Note: the PDK is modified. The flow below ran on IHP SG13G2 with a modified .lib file, in which the cells' delays, pin capacitances and power were randomly rescaled. The results are therefore not those of the original IHP SG13G2. The other PDK files (.lef, .gds, wire RC) are unchanged.

===== config.mk =====
export PLATFORM = ihp-sg13g2
export DESIGN_NAME = clock_replacement_controller
export DESIGN_NICKNAME = d
export VERILOG_FILES = /design/src/rtl/clock_replacement_controller_pkg.sv /design/src/rtl/ClockReplacement.sv /design/src/rtl/FindFirstOneFromLsb.sv /design/src/rtl/replacement_state_array.sv /design/src/rtl/clock_replacement_controller.sv
export SDC_FILE = /design/constraint.sdc
export NUM_CORES = 1
export LEC_CHECK = 0
export ABC_AREA = 0
export BUFFER_PORTS_ARGS = -buffer_cell sg13g2_buf_4
export CAP_MARGIN = 10
export CORE_ASPECT_RATIO = 0.5
export CORE_MARGIN = 20
export CORE_UTILIZATION = 47
export CTS_CLUSTER_DIAMETER = 200
export DETAILED_ROUTE_END_ITERATION = 12
export LIB_FILES = /design/modified/sg13g2_stdcell_typ_1p20V_25C.lib
export PLACE_DENSITY = 0.7
export SLEW_MARGIN = 10
export SYNTH_ARGS = -nofsm -noshare
export SYNTH_HDL_FRONTEND = slang
export SYNTH_HIERARCHICAL = 1
export SYNTH_SLANG_ARGS = --single-unit

===== constraint.sdc =====
create_clock -name i_clk -period 1.7 [get_ports i_clk]
set_input_delay 0.34 -clock i_clk [delete_from_list [all_inputs] [get_ports i_clk]]
set_output_delay 0.34 -clock i_clk [all_outputs]
set_load 0.01 [all_outputs]

===== src/rtl/clock_replacement_controller_pkg.sv =====
// Shared cache replacement definitions: default geometry, controller FSM
// states and the per-set replacement state record.
package clock_replacement_controller_pkg;

    localparam int DEF_ASSOCIATIVITY = 4;
    localparam int DEF_NUM_SETS      = 16;

    typedef enum logic [1:0] {
        ST_IDLE   = 2'd0,
        ST_LOOKUP = 2'd1,
        ST_RESP   = 2'd2
    } ctrl_state_t;

    typedef struct packed {
        logic [DEF_ASSOCIATIVITY-1:0] pointer;
        logic [DEF_ASSOCIATIVITY-1:0] use_bits;
    } set_state_t;

endpackage


===== src/rtl/ClockReplacement.sv =====
// Combinational clock (second-chance) policy: scans from the pointer, clearing
// use bits of passed ways, and evicts the first way with a clear use bit.
module ClockReplacement #(
    parameter int ASSOCIATIVITY = 4
) (
    input  logic [ASSOCIATIVITY-1:0] pointer,
    input  logic [ASSOCIATIVITY-1:0] use_bits,
    output logic [ASSOCIATIVITY-1:0] evicted_block_mask,
    output logic [ASSOCIATIVITY-1:0] clock_use_if_evict
);

    localparam int IDX_W = $clog2(ASSOCIATIVITY);

    logic [IDX_W-1:0]         ptr_idx_s;
    logic [IDX_W-1:0]         idx_s;
    logic                     found_s;
    logic [ASSOCIATIVITY-1:0] mask_s;
    logic [ASSOCIATIVITY-1:0] use_s;

    // Scan ways in clock order; when every way is in use the pointer way is taken.
    always_comb begin
        ptr_idx_s = {IDX_W{1'b0}};
        idx_s     = {IDX_W{1'b0}};
        found_s   = 1'b0;
        mask_s    = {ASSOCIATIVITY{1'b0}};
        use_s     = use_bits;
        for (int i = 0; i < ASSOCIATIVITY; i++) begin
            if (pointer[i]) begin
                ptr_idx_s = IDX_W'(i);
            end else begin
                ptr_idx_s = ptr_idx_s;
            end
        end
        for (int k = 0; k < ASSOCIATIVITY; k++) begin
            idx_s = ptr_idx_s + IDX_W'(k);
            if (found_s) begin
                found_s = 1'b1;
            end else if (use_bits[idx_s]) begin
                use_s[idx_s] = 1'b0;
            end else begin
                mask_s[idx_s] = 1'b1;
                found_s       = 1'b1;
            end
        end
        if (!found_s) begin
            mask_s = pointer;
        end else begin
            mask_s = mask_s;
        end
    end

    assign evicted_block_mask = mask_s;
    assign clock_use_if_evict = use_s | mask_s;

endmodule


===== src/rtl/FindFirstOneFromLsb.sv =====
// Isolates the lowest set bit of a vector as a one-hot mask.
module FindFirstOneFromLsb #(
    parameter int WIDTH = 4
) (
    input  logic [WIDTH-1:0] vec,
    output logic [WIDTH-1:0] first_one,
    output logic             found
);

    assign first_one = vec & (~vec + WIDTH'(1));
    assign found     = |vec;

endmodule


===== src/rtl/replacement_state_array.sv =====
// Per-set clock pointer and use-bit storage with one read port and merged
// hit/commit write ports.
module replacement_state_array #(
    parameter  int ASSOCIATIVITY = 4,
    parameter  int NUM_SETS      = 16,
    localparam int SET_W         = $clog2(NUM_SETS)
) (
    input  logic                     clk,
    input  logic                     rst,
    input  logic [SET_W-1:0]         rd_set,
    output logic [ASSOCIATIVITY-1:0] rd_pointer,
    output logic [ASSOCIATIVITY-1:0] rd_use,
    input  logic                     hit_valid,
    input  logic [SET_W-1:0]         hit_set,
    input  logic [ASSOCIATIVITY-1:0] hit_way,
    input  logic                     commit_valid,
    input  logic [SET_W-1:0]         commit_set,
    input  logic [ASSOCIATIVITY-1:0] commit_pointer,
    input  logic [ASSOCIATIVITY-1:0] commit_use
);

    logic [ASSOCIATIVITY-1:0] pointer_r [NUM_SETS];
    logic [ASSOCIATIVITY-1:0] use_r     [NUM_SETS];

    // A same-cycle hit to the committing set is OR'd over the committed use bits.
    always_ff @(posedge clk) begin
        for (int s = 0; s < NUM_SETS; s++) begin
            if (rst) begin
                pointer_r[s] <= ASSOCIATIVITY'(1);
                use_r[s]     <= {ASSOCIATIVITY{1'b0}};
            end else if (commit_valid && (commit_set == SET_W'(s))) begin
                pointer_r[s] <= commit_pointer;
                use_r[s]     <= commit_use |
                                ((hit_valid && (hit_set == SET_W'(s))) ? hit_way : {ASSOCIATIVITY{1'b0}});
            end else if (hit_valid && (hit_set == SET_W'(s))) begin
                use_r[s] <= use_r[s] | hit_way;
            end else begin
                use_r[s] <= use_r[s];
            end
        end
    end

    assign rd_pointer = pointer_r[rd_set];
    assign rd_use     = use_r[rd_set];

endmodule


===== src/rtl/clock_replacement_controller.sv =====
// Replacement-state manager: records hits, picks victims through a
// request/response handshake and commits the updated clock state on accept.
module clock_replacement_controller
    import clock_replacement_controller_pkg::*;
#(
    parameter  int ASSOCIATIVITY = DEF_ASSOCIATIVITY,
    parameter  int NUM_SETS      = DEF_NUM_SETS,
    localparam int SET_W         = $clog2(NUM_SETS)
) (
    input  logic                     i_clk,
    input  logic                     i_rst,
    input  logic                     i_hit_valid,
    input  logic [SET_W-1:0]         i_hit_set,
    input  logic [ASSOCIATIVITY-1:0] i_hit_way,
    input  logic                     i_victim_req_valid,
    output logic                     o_victim_req_ready,
    input  logic [SET_W-1:0]         i_victim_req_set,
    input  logic [ASSOCIATIVITY-1:0] i_victim_req_way_valid,
    output logic                     o_victim_valid,
    input  logic                     i_victim_ready,
    output logic [SET_W-1:0]         o_victim_set,
    output logic [ASSOCIATIVITY-1:0] o_victim_way,
    output logic                     o_victim_was_invalid
);

    localparam logic [ASSOCIATIVITY-1:0] ZERO_WAYS = {ASSOCIATIVITY{1'b0}};

    ctrl_state_t              state_r;
    logic [SET_W-1:0]         req_set_r;
    logic [ASSOCIATIVITY-1:0] way_valid_r;
    logic [ASSOCIATIVITY-1:0] hit_acc_r;
    logic [ASSOCIATIVITY-1:0] commit_use_r;
    logic [ASSOCIATIVITY-1:0] commit_ptr_r;
    logic                     req_ready_r;
    logic                     victim_valid_r;
    logic [SET_W-1:0]         victim_set_r;
    logic [ASSOCIATIVITY-1:0] victim_way_r;
    logic                     was_invalid_r;

    logic [ASSOCIATIVITY-1:0] rd_pointer_s, rd_use_s, lookup_use_s;
    logic [ASSOCIATIVITY-1:0] clk_mask_s, clk_use_s, first_invalid_s;
    logic                     any_invalid_s, hit_same_set_s, commit_valid_s;
    logic [ASSOCIATIVITY-1:0] victim_s, new_use_s, new_ptr_s;
    logic                     was_invalid_s;

    assign hit_same_set_s = i_hit_valid && (i_hit_set == req_set_r);
    assign lookup_use_s   = rd_use_s | (hit_same_set_s ? i_hit_way : ZERO_WAYS);
    assign commit_valid_s = (state_r == ST_RESP) && i_victim_ready;

    replacement_state_array #(.ASSOCIATIVITY(ASSOCIATIVITY), .NUM_SETS(NUM_SETS)) u_state_array (
        .clk(i_clk), .rst(i_rst),
        .rd_set(req_set_r), .rd_pointer(rd_pointer_s), .rd_use(rd_use_s),
        .hit_valid(i_hit_valid), .hit_set(i_hit_set), .hit_way(i_hit_way),
        .commit_valid(commit_valid_s), .commit_set(req_set_r),
        .commit_pointer(commit_ptr_r), .commit_use(commit_use_r | hit_acc_r)
    );

    ClockReplacement #(.ASSOCIATIVITY(ASSOCIATIVITY)) u_clock (
        .pointer(rd_pointer_s), .use_bits(lookup_use_s),
        .evicted_block_mask(clk_mask_s), .clock_use_if_evict(clk_use_s)
    );

    FindFirstOneFromLsb #(.WIDTH(ASSOCIATIVITY)) u_first_invalid (
        .vec(~way_valid_r), .first_one(first_invalid_s), .found(any_invalid_s)
    );

    // Invalid ways take priority over the clock choice and leave the pointer alone.
    always_comb begin
        victim_s      = clk_mask_s;
        new_use_s     = clk_use_s;
        new_ptr_s     = {clk_mask_s[ASSOCIATIVITY-2:0], clk_mask_s[ASSOCIATIVITY-1]};
        was_invalid_s = 1'b0;
        if (any_invalid_s) begin
            victim_s      = first_invalid_s;
            new_use_s     = lookup_use_s | first_invalid_s;
            new_ptr_s     = rd_pointer_s;
            was_invalid_s = 1'b1;
        end else begin
            was_invalid_s = 1'b0;
        end
    end

    // Request FSM with registered handshake and response outputs.
    always_ff @(posedge i_clk) begin
        if (i_rst) begin
            state_r        <= ST_IDLE;
            req_set_r      <= {SET_W{1'b0}};
            way_valid_r    <= ZERO_WAYS;
            hit_acc_r      <= ZERO_WAYS;
            commit_use_r   <= ZERO_WAYS;
            commit_ptr_r   <= ZERO_WAYS;
            req_ready_r    <= 1'b1;
            victim_valid_r <= 1'b0;
            victim_set_r   <= {SET_W{1'b0}};
            victim_way_r   <= ZERO_WAYS;
            was_invalid_r  <= 1'b0;
        end else begin
            case (state_r)
                ST_IDLE: begin
                    if (i_victim_req_valid) begin
                        req_set_r   <= i_victim_req_set;
                        way_valid_r <= i_victim_req_way_valid;
                        hit_acc_r   <= ZERO_WAYS;
                        req_ready_r <= 1'b0;
                        state_r     <= ST_LOOKUP;
                    end else begin
                        state_r <= ST_IDLE;
                    end
                end
                ST_LOOKUP: begin
                    victim_way_r   <= victim_s;
                    was_invalid_r  <= was_invalid_s;
                    victim_set_r   <= req_set_r;
                    commit_use_r   <= new_use_s;
                    commit_ptr_r   <= new_ptr_s;
                    victim_valid_r <= 1'b1;
                    state_r        <= ST_RESP;
                end
                ST_RESP: begin
                    if (i_victim_ready) begin
                        victim_valid_r <= 1'b0;
                        req_ready_r    <= 1'b1;
                        state_r        <= ST_IDLE;
                    end else if (hit_same_set_s) begin
                        hit_acc_r <= hit_acc_r | i_hit_way;
                    end else begin
                        state_r <= ST_RESP;
                    end
                end
                default: begin
                    victim_valid_r <= 1'b0;
                    req_ready_r    <= 1'b1;
                    state_r        <= ST_IDLE;
                end
            endcase
        end
    end

    assign o_victim_req_ready   = req_ready_r;
    assign o_victim_valid       = victim_valid_r;
    assign o_victim_set         = victim_set_r;
    assign o_victim_way         = victim_way_r;
    assign o_victim_was_invalid = was_invalid_r;

endmodule


===== ihp-sg13g2_excerpts/config.mk =====
# From ihp-sg13g2/config.mk (excerpt)
# A value set with ?= is a default, which the design's own settings replace.
export DONT_USE_CELLS += \
sg13g2_lgcp_1 \
sg13g2_sighold \
sg13g2_slgcp_1 \
sg13g2_dfrbp_2
export IO_PLACER_V ?= Metal2
export IO_PLACER_H ?= Metal3
export CORE_MARGIN ?= 17.5
export PLACE_DENSITY ?= 0.65
export MIN_ROUTING_LAYER    ?= Metal2
export MAX_ROUTING_LAYER    ?= Metal5

===== ihp-sg13g2_excerpts/tech.lef =====
# From ihp-sg13g2/lef/sg13g2_tech.lef (excerpt)
LAYER Metal1
  TYPE ROUTING ;
  DIRECTION HORIZONTAL ;
  PITCH 0.42 ;
  WIDTH 0.16 ;
END Metal1
LAYER Metal2
  TYPE ROUTING ;
  DIRECTION VERTICAL ;
  PITCH 0.48 ;
  WIDTH 0.20 ;
END Metal2
LAYER Metal3
  TYPE ROUTING ;
  DIRECTION HORIZONTAL ;
  PITCH 0.42 ;
  WIDTH 0.20 ;
END Metal3
LAYER Metal4
  TYPE ROUTING ;
  DIRECTION VERTICAL ;
  PITCH 0.48 ;
  WIDTH 0.20 ;
END Metal4
LAYER Metal5
  TYPE ROUTING ;
  DIRECTION HORIZONTAL ;
  PITCH 0.42 ;
  WIDTH 0.20 ;
END Metal5
# From ihp-sg13g2/lef/sg13g2_stdcell.lef (excerpt)
SITE CoreSite
  CLASS CORE ;
  SIZE 0.48 BY 3.78 ;
END CoreSite

===== ihp-sg13g2_excerpts/setRC.tcl =====
# From ihp-sg13g2/setRC.tcl (excerpt)
# Resistance in kohm and capacitance in pF, per um of wire. Final timing uses extracted values instead.
set_layer_rc -layer Metal2 -resistance 2.53519E-03 -capacitance 1.69121E-04
set_layer_rc -layer Metal3 -resistance 1.54329E-03 -capacitance 1.82832E-04
set_layer_rc -layer Metal4 -resistance 6.31424E-04 -capacitance 1.66454E-04
set_layer_rc -layer Metal5 -resistance 6.84051E-04 -capacitance 8.57431E-05
set_wire_rc -signal -resistance 2.07259E-03 -capacitance 1.73072E-04
set_wire_rc -clock -resistance 2.48603E-03 -capacitance 1.44812E-04

===== ihp-sg13g2_excerpts/modified/cells.lib =====
/* modified .lib (not the original values) */
/* Excerpt of the modified library that the flow read. It holds, for a selection of cell families,
   the type with the most total area after synthesis of run 1. It also covers part of the worst
   setup path after layout of run 1. Delay tables are given for some arcs of that path, cut to the
   rows and columns near its slews and loads. Of an arc's conditions, only those that set its delay
   on the path are kept. Further tables are examples, with their first few index points only.
   Everything else is left out. */
/* /design/modified/sg13g2_stdcell_typ_1p20V_25C.lib (modified) */
library (sg13g2_stdcell_typ_1p20V_25C) {
  delay_model : table_lookup;
  capacitive_load_unit (1,pf);
  leakage_power_unit : "1pW";
  time_unit : "1ns";
  voltage_unit : "1V";
  nom_voltage : 1.2;
  power_lut_template (POWER_7x7ds1) {
    variable_1 : input_transition_time;
    variable_2 : total_output_net_capacitance;
  }
  lu_table_template (TIMING_DELAY_7x7ds1) {
    variable_1 : input_net_transition;
    variable_2 : total_output_net_capacitance;
  }
  power_lut_template (passive_POWER_7x1ds1) {
    variable_1 : input_transition_time;
  }
  cell (sg13g2_a22oi_1) {
    area : 10.8486;
    cell_leakage_power : 113.869;
    pin (Y) {
      direction : "output";
      function : "!((A1*A2)+(B1*B2))";
      max_capacitance : 0.3;
      timing () {
        related_pin : "B2";
        timing_sense : negative_unate;
        timing_type : combinational;
        when : "(A1 * !A2)";
        cell_rise (TIMING_DELAY_7x7ds1) {
          index_1 ("0.0186, 0.0966");
          index_2 ("0.001, 0.0234, 0.039");
          values ( \
            "0.0537645, 0.199421, 0.298472", \
            "0.0843901, 0.238318, 0.337753" \
          );
        }
      }
      internal_power () {
        related_pin : "B2";
        rise_power (POWER_7x7ds1) {
          index_1 ("0.0186, 0.0966, 0.174");
          index_2 ("0.001, 0.0234, 0.039");
          values ( \
            "0.0043663, 0.0047786, 0.0047587", \
            "0.00391949, 0.00439707, 0.00449901", \
            "0.00400791, 0.00436432, 0.00434992" \
          );
        }
      }
    }
    pin (A1) {
      direction : "input";
      capacitance : 0.00235874;
    }
    pin (A2) {
      direction : "input";
      capacitance : 0.00235272;
    }
    pin (B1) {
      direction : "input";
      capacitance : 0.00230878;
    }
    pin (B2) {
      direction : "input";
      capacitance : 0.0022917;
    }
  }
  cell (sg13g2_and2_1) {
    area : 9.072;
    cell_leakage_power : 165.132;
    pin (X) {
      direction : "output";
      function : "(A*B)";
      max_capacitance : 0.3;
      timing () {
        related_pin : "A";
        timing_sense : positive_unate;
        timing_type : combinational;
        cell_rise (TIMING_DELAY_7x7ds1) {
          index_1 ("0.0186, 0.0966, 0.174");
          index_2 ("0.001, 0.0234, 0.039");
          values ( \
            "0.0470712, 0.0959082, 0.126937", \
            "0.0699259, 0.119454, 0.150429", \
            "0.0849238, 0.135038, 0.166174" \
          );
        }
      }
    }
    pin (A) {
      direction : "input";
      capacitance : 0.00200862;
    }
    pin (B) {
      direction : "input";
      capacitance : 0.00200353;
    }
  }
  cell (sg13g2_buf_1) {
    area : 7.2576;
    cell_leakage_power : 115.833;
    pin (X) {
      direction : "output";
      function : "A";
      max_capacitance : 0.3;
    }
    pin (A) {
      direction : "input";
      capacitance : 0.00190125;
    }
  }
  cell (sg13g2_buf_2) {
    area : 9.072;
    pin (X) {
      direction : "output";
      function : "A";
      max_capacitance : 0.6;
      timing () {
        related_pin : "A";
        timing_sense : positive_unate;
        timing_type : combinational;
        cell_fall (TIMING_DELAY_7x7ds1) {
          index_1 ("0.0186, 0.0966");
          index_2 ("0.001, 0.0468");
          values ( \
            "0.0378496, 0.0759922", \
            "0.0603438, 0.0992924" \
          );
        }
      }
    }
    pin (A) {
      direction : "input";
      capacitance : 0.00220018;
    }
  }
  cell (sg13g2_dfrbpq_1) {
    area : 48.9888;
    cell_leakage_power : 719.828;
    pin (Q) {
      direction : "output";
      function : "IQ";
      max_capacitance : 0.3;
    }
    pin (CLK) {
      direction : "input";
      capacitance : 0.00229883;
      internal_power () {
        rise_power (passive_POWER_7x1ds1) {
          index_1 ("0.0186, 0.0966, 0.174");
          values ( \
            "0.0175644, 0.0169502, 0.0169922" \
          );
        }
      }
    }
    pin (D) {
      direction : "input";
      capacitance : 0.00117828;
    }
    pin (RESET_B) {
      direction : "input";
      capacitance : 0.00422193;
    }
    ff (IQ,IQN) {
      clear : "RESET_B'";
      clocked_on : "CLK";
      next_state : "D";
    }
  }
  cell (sg13g2_dfrbpq_2) {
    area : 50.8032;
    pin (Q) {
      direction : "output";
      function : "IQ";
      max_capacitance : 0.6;
      timing () {
        related_pin : "CLK";
        timing_sense : non_unate;
        timing_type : rising_edge;
        cell_rise (TIMING_DELAY_7x7ds1) {
          index_1 ("0.0186, 0.0966");
          index_2 ("0.001, 0.0468, 0.078");
          values ( \
            "0.112211, 0.160294, 0.189479", \
            "0.137369, 0.185446, 0.214608" \
          );
        }
      }
    }
    pin (CLK) {
      direction : "input";
      capacitance : 0.00230662;
    }
    pin (D) {
      direction : "input";
      capacitance : 0.00118132;
    }
    pin (RESET_B) {
      direction : "input";
      capacitance : 0.0042585;
    }
    ff (IQ,IQN) {
      clear : "RESET_B'";
      clocked_on : "CLK";
      next_state : "D";
    }
  }
  cell (sg13g2_inv_1) {
    area : 5.4432;
    cell_leakage_power : 65.5233;
    pin (Y) {
      direction : "output";
      function : "!(A)";
      max_capacitance : 0.3;
    }
    pin (A) {
      direction : "input";
      capacitance : 0.00321154;
    }
  }
  cell (sg13g2_inv_2) {
    area : 7.2576;
    pin (Y) {
      direction : "output";
      function : "!(A)";
      max_capacitance : 0.6;
      timing () {
        related_pin : "A";
        timing_sense : negative_unate;
        timing_type : combinational;
        cell_fall (TIMING_DELAY_7x7ds1) {
          index_1 ("0.0186, 0.0966");
          index_2 ("0.001, 0.0468, 0.078");
          values ( \
            "0.0140153, 0.0580502, 0.0859864", \
            "0.0277167, 0.0949717, 0.125582" \
          );
        }
      }
    }
    pin (A) {
      direction : "input";
      capacitance : 0.00635587;
    }
  }
  cell (sg13g2_mux4_1) {
    area : 38.1024;
    cell_leakage_power : 678.864;
    pin (X) {
      direction : "output";
      function : "(A0*(!S0*!S1))+(A1*(S0*!S1))+(A2*(!S0*S1))+(A3*(S0*S1))";
      max_capacitance : 0.3;
      timing () {
        related_pin : "S0";
        timing_sense : negative_unate;
        timing_type : combinational;
        when : "(A2 * !A3 * S1)";
        cell_fall (TIMING_DELAY_7x7ds1) {
          index_1 ("0.0186, 0.0966, 0.174");
          index_2 ("0.001, 0.0234");
          values ( \
            "0.128591, 0.182014", \
            "0.154722, 0.208052", \
            "0.171392, 0.224664" \
          );
        }
      }
      internal_power () {
        related_pin : "S1";
        rise_power (POWER_7x7ds1) {
          index_1 ("0.0186, 0.0966, 0.174");
          index_2 ("0.001, 0.0234");
          values ( \
            "0.0124189, 0.0129186", \
            "0.0129089, 0.0135141", \
            "0.013363, 0.0138208" \
          );
        }
      }
    }
    pin (A0) {
      direction : "input";
      capacitance : 0.00222592;
    }
    pin (A1) {
      direction : "input";
      capacitance : 0.00220779;
    }
    pin (A2) {
      direction : "input";
      capacitance : 0.00222484;
    }
    pin (A3) {
      direction : "input";
      capacitance : 0.00227425;
    }
    pin (S0) {
      direction : "input";
      capacitance : 0.00659902;
    }
    pin (S1) {
      direction : "input";
      capacitance : 0.00401444;
    }
  }
  cell (sg13g2_nand2_1) {
    area : 7.2576;
    cell_leakage_power : 107.244;
    pin (Y) {
      direction : "output";
      function : "!(A*B)";
      max_capacitance : 0.3;
      timing () {
        related_pin : "B";
        timing_sense : negative_unate;
        timing_type : combinational;
        cell_fall (TIMING_DELAY_7x7ds1) {
          index_1 ("0.0966, 0.174, 0.3294");
          index_2 ("0.001, 0.0234, 0.039");
          values ( \
            "0.0358166, 0.099036, 0.137717", \
            "0.0443827, 0.117815, 0.158401", \
            "0.0553999, 0.148552, 0.194216" \
          );
        }
      }
    }
    pin (A) {
      direction : "input";
      capacitance : 0.00314566;
    }
    pin (B) {
      direction : "input";
      capacitance : 0.00324615;
    }
  }
  cell (sg13g2_nor2_1) {
    area : 7.2576;
    cell_leakage_power : 73.8019;
    pin (Y) {
      direction : "output";
      function : "!(A+B)";
      max_capacitance : 0.3;
    }
    pin (A) {
      direction : "input";
      capacitance : 0.00301027;
    }
    pin (B) {
      direction : "input";
      capacitance : 0.00288987;
    }
  }
  cell (sg13g2_nor2b_2) {
    area : 12.7008;
    pin (Y) {
      direction : "output";
      function : "!(A+!B_N)";
      max_capacitance : 0.6;
      timing () {
        related_pin : "B_N";
        timing_sense : positive_unate;
        timing_type : combinational;
        cell_fall (TIMING_DELAY_7x7ds1) {
          index_1 ("0.0186, 0.0966");
          index_2 ("0.001, 0.0468");
          values ( \
            "0.0616436, 0.114204", \
            "0.0940192, 0.147503" \
          );
        }
      }
    }
    pin (A) {
      direction : "input";
      capacitance : 0.00561493;
    }
    pin (B_N) {
      direction : "input";
      capacitance : 0.00265367;
    }
  }
  cell (sg13g2_o21ai_1) {
    area : 9.072;
    cell_leakage_power : 155.767;
    pin (Y) {
      direction : "output";
      function : "!((A1+A2)*B1)";
      max_capacitance : 0.3;
      timing () {
        related_pin : "B1";
        timing_sense : negative_unate;
        timing_type : combinational;
        when : "(!A1 * A2)";
        cell_fall (TIMING_DELAY_7x7ds1) {
          index_1 ("0.0186, 0.0966");
          index_2 ("0.001, 0.0234");
          values ( \
            "0.0320591, 0.131692", \
            "0.0538846, 0.17315" \
          );
        }
      }
    }
    pin (A1) {
      direction : "input";
      capacitance : 0.00364127;
    }
    pin (A2) {
      direction : "input";
      capacitance : 0.00360785;
    }
    pin (B1) {
      direction : "input";
      capacitance : 0.0034664;
    }
  }
  cell (sg13g2_or2_1) {
    area : 9.072;
    cell_leakage_power : 139.023;
    pin (X) {
      direction : "output";
      function : "(A+B)";
      max_capacitance : 0.3;
      timing () {
        related_pin : "A";
        timing_sense : positive_unate;
        timing_type : combinational;
        cell_rise (TIMING_DELAY_7x7ds1) {
          index_1 ("0.0186, 0.0966");
          index_2 ("0.001, 0.0234");
          values ( \
            "0.0636944, 0.138245", \
            "0.105689, 0.180832" \
          );
        }
      }
    }
    pin (A) {
      direction : "input";
      capacitance : 0.00281437;
    }
    pin (B) {
      direction : "input";
      capacitance : 0.00261872;
    }
  }
  cell (sg13g2_tiehi) {
    area : 7.2576;
    cell_leakage_power : 48.1949;
    pin (L_HI) {
      direction : "output";
      function : "1";
    }
  }
  cell (sg13g2_xor2_1) {
    area : 14.5152;
    cell_leakage_power : 147.854;
    pin (X) {
      direction : "output";
      function : "(A^B)";
      max_capacitance : 0.3;
      timing () {
        related_pin : "A";
        timing_sense : non_unate;
        timing_type : combinational;
        cell_rise (TIMING_DELAY_7x7ds1) {
          index_1 ("0.0186, 0.0966");
          index_2 ("0.001, 0.0234");
          values ( \
            "0.038172, 0.123934", \
            "0.0567707, 0.145449" \
          );
        }
      }
    }
    pin (A) {
      direction : "input";
      capacitance : 0.00499838;
    }
    pin (B) {
      direction : "input";
      capacitance : 0.00446798;
    }
  }
}

# results with the modified .lib
# The excerpt's cells in the synthesized netlist of run 1
# synth_cells_by_type
cell	count	total_area_um2
dfrbpq_1	161	7887.2
mux4_1	32	1219.3
a22oi_1	99	1074.0
o21ai_1	111	1007.0
nand2_1	123	892.7
inv_1	123	669.5
buf_1	64	464.5
nor2_1	48	348.4
and2_1	11	99.8
buf_2	8	72.6
or2_1	7	63.5
xor2_1	3	43.5
nor2b_2	2	25.4
tiehi	2	14.5
inv_2	1	7.3
types not in the excerpt (22)	181	2050.3
total	976	15939.4

# Slew, load and delay along the final worst setup path of run 1
# Extracted parasitics: loads include the wires, and delays are computed at the effective capacitance, not at the whole load.
# layout_path_start
path_kind	flip-flop to flip-flop
launch_clock_arrival_ns	0.1960
# layout_path_arcs
cell	arc	edges	input_wire_delay_ns	in_slew_ns	fanout	load_pF	arc_delay_ns	out_arrival_ns
dfrbpq_2	CLK -> Q	rise -> rise	0.0000	0.0149	3	0.0210	0.1320	0.3280
buf_8	A -> X	rise -> rise	0.0002	0.0367	5	0.0456	0.0505	0.3787
buf_2	A -> X	rise -> rise	0.0009	0.0220	1	0.0109	0.0451	0.4247
mux4_1	S0 -> X	rise -> fall	0.0002	0.0205	1	0.0121	0.1555	0.5804
a22oi_1	B2 -> Y	fall -> rise	0.0003	0.0432	1	0.0108	0.1285	0.7092
nand2_1	B -> Y	rise -> fall	0.0002	0.1390	1	0.0066	0.0578	0.7673
a21oi_2	B1 -> Y	fall -> rise	0.0001	0.0364	2	0.0129	0.0903	0.8576
inv_2	A -> Y	rise -> fall	0.0002	0.0860	2	0.0277	0.0630	0.9209
buf_2	A -> X	fall -> fall	0.0002	0.0497	8	0.0385	0.0776	0.9987
nand2_1	B -> Y	fall -> rise	0.0011	0.0445	2	0.0104	0.0385	1.0383
o21ai_1	B1 -> Y	rise -> fall	0.0002	0.0345	1	0.0036	0.0486	1.0870
a21o_1	B1 -> X	fall -> fall	0.0000	0.0438	2	0.0086	0.1349	1.2219
nor2b_2	B_N -> Y	fall -> fall	0.0001	0.0469	4	0.0137	0.0881	1.3101
buf_1	A -> X	fall -> fall	0.0001	0.0336	1	0.0067	0.0453	1.3555
a221oi_1	B2 -> Y	fall -> rise	0.0001	0.0188	1	0.0031	0.1384	1.4940
buf_2	A -> X	rise -> rise	0.0000	0.1178	2	0.0142	0.0747	1.5688
buf_1	A -> X	rise -> rise	0.0003	0.0264	1	0.0038	0.0379	1.6070
nand2_1	A -> Y	rise -> fall	0.0000	0.0157	1	0.0042	0.0256	1.6326
o21ai_1	A1 -> Y	fall -> rise	0.0000	0.0208	1	0.0043	0.0955	1.7281
a221oi_1	A1 -> Y	rise -> fall	0.0000	0.0872	1	0.0025	0.0990	1.8271
# layout_capture
arrival_ns	1.8271
required_ns	1.8066
slack_ns	-0.0205

# results with the modified .lib
==> results_dict.tcl, run 1 <==
set metrics [dict create \
    core_um2 32500 \
    clk_latency_ns 0.20 \
    ios 32 \
    antenna_found_initial 0 \
    ant_nets 0 \
    start_util 0.491 \
    diodes 0 \
    r2r-end "commit_use_r[2]" \
    r2r_start "req_set_r[2]" \
    drive_gt1_frac 0.141 \
    cts_tree "done" \
    fin_crit_ns 1.72 \
    ys_seq_area_frac 0.495 \
    end_kind "flop" \
    cp_max_fo 8 \
    grt_max_degree 17 \
    routed_wl_um 38100 \
    fin_nets 1354 \
    syn-mean-instance-area_um2 16.3 \
    crit_chain "buf_8 > buf_2 > mux4_1 > a22oi_1 > nand2_1 > a21oi_2 > inv_2 > buf_2 > nand2_1 > o21ai_1 > a21o_1 > nor2b_2 > buf_1 > a221oi_1 > buf_2 > buf_1 > nand2_1 > o21ai_1 > a221oi_1" \
    rsz0062_at_grt "true" \
    pre_cts_ws_ns -0.274 \
    ys_types 37 \
    fin_crit_sh 1.01 \
    finalHoldViolations 0 \
    fin_ws_ns -0.0205 \
    fin_cells 1332 \
    worstPathRequired_ns 1.81 \
    grt_pass1_vias 8237 \
    via_per_inst 6.26 \
    drt_iter0_markers 581 \
    r2r_cells 19 \
    ir_drop_mv 8.70 \
    hpwl_um 28700 \
    syn_inst 976 \
    cts_htree_levels 5 \
    hp-class "reg -> reg" \
    taps 0 \
    drv_slew 0 \
    fmax_mhz 581 \
    path_clk_slew_ns 0.02 \
    grt_pass1_wl_um 57500 \
    path_buf_inv 7 \
    reg2reg_slack_ns -0.02 \
    max_stage_delay_ns 0.16 \
    wl_per_cell_um 28.6 \
    die_y_um 170 \
    crit_family "compound AO/OA/AOI/OAI gates" \
    gp_congestion 0.483 \
    yosys_warnings 6 \
    die-area_um2 51100 \
    hold_path_depth 2 \
    clk_path_buf_depth 3 \
    arrival_ns 1.83 \
    criticalPathCategory "reg -> reg" \
    clock_skew_ns 0.00710 \
    drv_fanout 1 \
    min_to "u_state_array/use_r[11][0]" \
    dp.cells 1255 \
    worstHoldStart "u_state_array/use_r[11][0]" \
    cts_made_buffers 49 \
    maxCapViolations 0 \
    crit_slowest_cell "mux4_1" \
    pwr_density_cell_nw_per_um2 722 \
    startpoint_type "flop" \
    ys_ff_latch 161 \
    num_vias 8336 \
    clock_sinks 161 \
    groute.usage.overall 0.0965 \
    syn_area_um2 15900 \
    core.rowCount 33 \
    outcome "complete, but fails checks" \
    finalSetupViolCount 6 \
    violations "fanout limit, setup timing" \
    syn_to_final_growth_pct 27.1 \
    io_buffer_count 31 \
    overflow 0 \
    tightest_slew_ns 0.334 \
    p_leak_nw 831 \
    slew_headroom 0.867 \
    drc_errors 0 \
    cts_root_buffer "buf_8" \
    holdWs_ns 0.174 \
    die_x_um 300 \
    dr.pass1.iters 5 \
]
-- final cells by class --
type	count	area, um2
fill	1602	12200
inverter	125	708
tie	161	1170
sequential	161	7890
multi-input combinational	609	6790
clock buffer	50	1510
timing repair buffer	226	2200
-- cell families (layout without fill, tap and decap cells) --
kind of cell / Yosys count / count (layout) / synth area share
compound gates: 287 / 287 / 0.181
simple gates: 286 / 286 / 0.157
buf+inv: 204 / 401 / 0.0856
flops: 161 / 161 / 0.495
mux: 32 / 32 / 0.0765
xor+xnor: 4 / 4 / 0.00364
other cells: 2 / 161 / 0.000911
-- metrics by stage --
stage / power, mW / instance area [um2] / utilization / setup TNS [ns]
finish: 14.6 / 20300 / 0.624 / -0.0489
global route: 14.9 / 20300 / 0.624 / -1.20
CTS: 14.6 / 19800 / 0.610 / 0
detailed placement: 9.02 / 18200 / 0.559 / -2.10
global placement: 9.01 / 18200 / 0.559 / -1.57
floorplan: 8.79 / 17100 / - / 0
-- worst max-delay path by stage --
stage	startpoint	endpoint	slack, ns	depth (start not counted)
2_1_floorplan	req_set_r[2]	commit_use_r[1]	0.002	16
3_3_place_gp	i_hit_set[1]	commit_ptr_r[1]	-0.20	17
3_5_place_dp	i_hit_set[1]	commit_ptr_r[1]	-0.27	17
4_1_cts	req_set_r[2]	commit_ptr_r[1]	0.00005	19
5_1_grt	req_set_r[0]	o_victim_way[0]	-0.15	20
6_report	req_set_r[2]	commit_use_r[2]	-0.02	19
-- state kept, by name (all words and copies together), names as in the netlist --
| name | flops |
|---|---|
| u_state_array/pointer_r | 64 |
| u_state_array/use_r | 64 |
| o_victim_req_ready | 1 |
| hit_acc_r | 4 |
| way_valid_r | 4 |
| o_victim_set | 4 |
| req_set_r | 4 |
| commit_use_r | 4 |
| state_r | 2 |
| o_victim_was_invalid | 1 |
| o_victim_valid | 1 |
| commit_ptr_r | 4 |
| o_victim_way | 4 |
-- layer usage --
layer / GRT usage / part of all wire / up-vias / routed length, um
Metal3: 0.161 / 0.46 / 402 / 17500
Metal5: 0 / 0.0072 / - / 274
Metal1: - / - / 4077 / -
Metal2: 0.232 / 0.48 / 3837 / 18300
Metal4: 0.000599 / 0.053 / 20 / 2030
-- cell usage after synthesis, drive strengths merged --
master / count / area, um2
or3: 4 / 50.8
nor4: 8 / 120
and2: 11 / 99.8
o21ai: 111 / 1010
nor3: 31 / 361
and3: 5 / 63.5
a21oi: 53 / 486
buf: 79 / 670
nand3b: 7 / 88.9
tiehi: 2 / 14.5
or2: 7 / 63.5
a221oi: 11 / 160
and4: 1 / 14.5
a21o: 13 / 165
xor2: 3 / 43.5
nand2: 123 / 893
mux4: 32 / 1220
nand3: 6 / 54.4
xnor2: 1 / 14.5
inv: 125 / 695
nor2: 54 / 414
nor2b: 12 / 116
nand2b: 14 / 132
nand4: 3 / 32.7
dfrbpq: 161 / 7890
a22oi: 99 / 1070
-- worst min-delay path, stage by stage (launching register included) --
cell	delay (ns)
dfrbpq_1	0.11
nand2_1	0.02
nand2_1	0.02
-- what timing repair did --
item,CTS,global route
hold buffers,0,0
gates resized for setup,27,49
setup endpoints to repair,12,12
pin swaps,15,46
setup buffers,4,23
-- cell usage in the layout (no fill, tap or decap), types with 3 or more instances in the layout --
| cell type | synthesis | routed |
|---|---|---|
| a21o_1 | 13 | 13 |
| a21oi_1 | 52 | 45 |
| a21oi_2 | 1 | 8 |
| a221oi_1 | 11 | 11 |
| a22oi_1 | 99 | 99 |
| and2_1 | 11 | 10 |
| and3_1 | 5 | 5 |
| buf_1 | 64 | 146 |
| buf_16 | 1 | 18 |
| buf_2 | 8 | 32 |
| buf_4 | 6 | 38 |
| buf_8 | 0 | 42 |
| dfrbpq_1 | 161 | 157 |
| dfrbpq_2 | 0 | 4 |
| inv_1 | 123 | 116 |
| inv_2 | 1 | 8 |
| mux4_1 | 32 | 32 |
| nand2_1 | 123 | 119 |
| nand2_2 | 0 | 4 |
| nand2b_1 | 13 | 13 |
| nand3_1 | 6 | 6 |
| nand3b_1 | 7 | 7 |
| nand4_1 | 3 | 3 |
| nor2_1 | 48 | 46 |
| nor2_2 | 6 | 8 |
| nor2b_1 | 10 | 8 |
| nor2b_2 | 2 | 4 |
| nor3_1 | 20 | 16 |
| nor3_2 | 11 | 15 |
| nor4_1 | 5 | 4 |
| nor4_2 | 3 | 4 |
| o21ai_1 | 111 | 111 |
| or2_1 | 7 | 7 |
| or3_1 | 4 | 4 |
| tiehi | 2 | 161 |
| xor2_1 | 3 | 3 |
-- power by group --
| part | internal, mW | switching (mW) |
|---|---|---|
| combinational | 0.450 | 0.373 |
| sequential | 8.23 | 0.0391 |
| clock | 4.38 | 1.17 |
(Power assumes the default switching activity.)
==> run 2, diff against run 1 <==
--- a/config.mk
+++ b/config.mk
@@ -10,11 +10,11 @@
 export CAP_MARGIN = 10
 export CORE_ASPECT_RATIO = 0.5
 export CORE_MARGIN = 20
-export CORE_UTILIZATION = 47
+export CORE_UTILIZATION = 55
 export CTS_CLUSTER_DIAMETER = 200
 export DETAILED_ROUTE_END_ITERATION = 12
 export LIB_FILES = /design/modified/sg13g2_stdcell_typ_1p20V_25C.lib
-export PLACE_DENSITY = 0.7
+export PLACE_DENSITY = 0.8
 export SLEW_MARGIN = 10
 export SYNTH_ARGS = -nofsm -noshare
 export SYNTH_HDL_FRONTEND = slang
# results with the modified .lib
==> run 2 against run 1 <==
The flow still finishes with violations (fanout limit, setup timing); fmax fell by 7.2%; first-iteration DRC count up 30%; register-to-register slack worse by 0.13 ns; clock power about the same; sequential power about the same.
==> results_dict.tcl, run 2 (synthesis results as in run 1) <==
set metrics [dict create \
    ant_nets 0 \
    cts_tree "done" \
    ir_drop_mv 11.8 \
    hpwl_um 28700 \
    drc_errors 0 \
    cp.depth 18 \
    arrival_ns 1.95 \
    p_int_mw 13.0 \
    violations "fanout limit, setup timing" \
    clock_sinks 161 \
    drive_gt1_frac 0.134 \
    cp_max_fo 6 \
    clk_latency_ns 0.21 \
    core_um2 28200 \
    fin_nets 1353 \
    r2r_start "req_set_r[2]" \
    nFillCells 1167 \
    core.rowCount 31 \
    switchingPower_mw 1.58 \
    finalPower_mw 14.6 \
    use_metal2 0.265 \
    fin_util 0.715 \
    via_per_inst 6.58 \
    pwr_density_cell_nw_per_um2 726 \
    gp_congestion 0.556 \
    hold_path_depth 2 \
    routed_wl_um 39900 \
    clock_skew_ns 0.0140 \
    start_util 0.566 \
    biggestRegsByFlops "u_state_array/pointer_r (64), u_state_array/use_r (64)" \
    crit_chain "buf_8 > buf_2 > mux4_1 > a22oi_1 > buf_2 > nand2_1 > a21oi_2 > inv_2 > buf_1 > nand2_1 > o21ai_1 > a21o_1 > nor2b_2 > buf_1 > a21o_1 > nand2b_1 > o21ai_1 > a221oi_1" \
    worstPathRequired_ns 1.80 \
    finalSetupViolCount 12 \
    cts_made_buffers 49 \
    r2r_cells 18 \
    dr.pass1.iters 5 \
    die-area_um2 45000 \
    fin_crit_ns 1.85 \
    path_buf_inv 6 \
    rsz0062_at_grt "true" \
    finalHoldViolations 0 \
    num_vias 8756 \
    grt-busiest-layer "Metal2" \
    startpoint_type "flop" \
    grt_pass1_vias 8248 \
    overflow 0 \
    syn_to_final_growth_pct 26.5 \
    clk_path_buf_depth 3 \
    end_kind "flop" \
    antenna_found_initial 0 \
    fin_ws_ns -0.154 \
    ios 32 \
    worstHoldStart "u_state_array/use_r[15][2]" \
    groute.usage.overall 0.112 \
    fmax_mhz 540 \
    drv_slew 0 \
    drt_iter0_markers 758 \
    outcome "complete, but fails checks" \
    startpoint "req_set_r[2]" \
    die_x_um 281 \
    setup_tns_ns -0.916 \
    taps 0 \
    die_y_um 160 \
    clkPwrFrac 0.378 \
    grt_pass1_wl_um 58400 \
    grtUsagemetal3 0.184 \
    use_metal4 0.00795 \
    seqPwrFrac 0.565 \
    layout_commonest_cell "tiehi" \
    fin_crit_sh 1.09 \
    hp-class "reg -> reg" \
    tightest_slew_ns 0.412 \
    cts_htree_levels 5 \
    grt_max_degree 17 \
    combPwrFrac 0.057 \
    crit_slowest_cell "mux4_1" \
    p_leak_nw 628 \
    crit_family "compound AO/OA/AOI/OAI gates" \
    path_clk_slew_ns 0.02 \
    final_cell_mix "tiehi (161), dfrbpq_1 (157), buf_1 (152)" \
    diodes 0 \
    cts_root_buffer "buf_8" \
    slew_headroom 0.836 \
    criticalPathCategory "reg -> reg" \
    io_buffer_count 31 \
    swShare 0.108 \
    drv_fanout 1 \
    wl_per_cell_um 30.0 \
    max_stage_delay_ns 0.17 \
    maxCapViolations 0 \
]
-- run 2: power by group through the flow --
stage / registers, mW / logic (mW) / clock network (mW)
finish: 8.26 / 0.828 / 5.54
global route: 8.27 / 0.875 / 5.68
CTS: 8.26 / 0.743 / 5.52
detailed placement: 8.30 / 0.730 / 0
global placement: 8.29 / 0.721 / 0
floorplan: 8.28 / 0.502 / 0
-- run 2: what timing repair did --
action / CTS / global route
resized for setup: 8 / 51
setup buffers: 6 / 24
endpoints found under the hold margin: 0 / 0
endpoints found under the setup margin: 12 / 12
cloned: 0 / 0
pin swaps: 6 / 35
hold buffers: 0 / 0
-- run 2: layout make-up --
| class | count | area [um2] | area share |
|---|---|---|---|
| Clock buffer | 50 | 1510 | 0.0751 |
| Tie cell | 161 | 1170 | 0.0580 |
| Multi-Input combinational cell | 609 | 6780 | 0.336 |
| Timing Repair Buffer | 225 | 2100 | 0.104 |
| Inverter | 125 | 708 | 0.0351 |
| Sequential cell | 161 | 7890 | 0.392 |
-- run 2: worst paths after layout --
| path | to | slack (ns) |
|---|---|---|
| max | commit_use_r[3] | -0.15 |
| min reg2reg | u_state_array/use_r[15][2] | 0.18 |
| max reg2reg | commit_use_r[3] | -0.15 |
| min | u_state_array/use_r[15][2] | 0.18 |
-- run 2: routing by layer --
layer	vias to the layer above	wire, um
Metal1	4084	-
Metal3	650	17400
Metal2	3988	18200
Metal5	-	334
Metal4	34	4020
-- run 2: worst register-to-register path, delay by kind of cell, from the launching register on --
family,cells,stage delay [ns]
AOI/OAI and AO/OA,7,0.89
buffers and inverters,6,0.32
and+or+nand+nor,4,0.21
muxes,1,0.17
DFF,1,0.13
-- run 2: per-stage QoR --
| step | hold slack [ns] | setup slack [ns] | cells | cell area (um2) |
|---|---|---|---|---|
| floorplan | 0.163 | 0.00218 | 1135 | 17100 |
| global placement | 0.170 | -0.108 | 1254 | 18100 |
| detailed placement | 0.173 | -0.155 | 1254 | 18100 |
| CTS | 0.177 | 0.00138 | 1310 | 19700 |
| global route | 0.188 | -0.218 | 1331 | 20200 |
| finish | 0.177 | -0.154 | 1331 | 20200 |
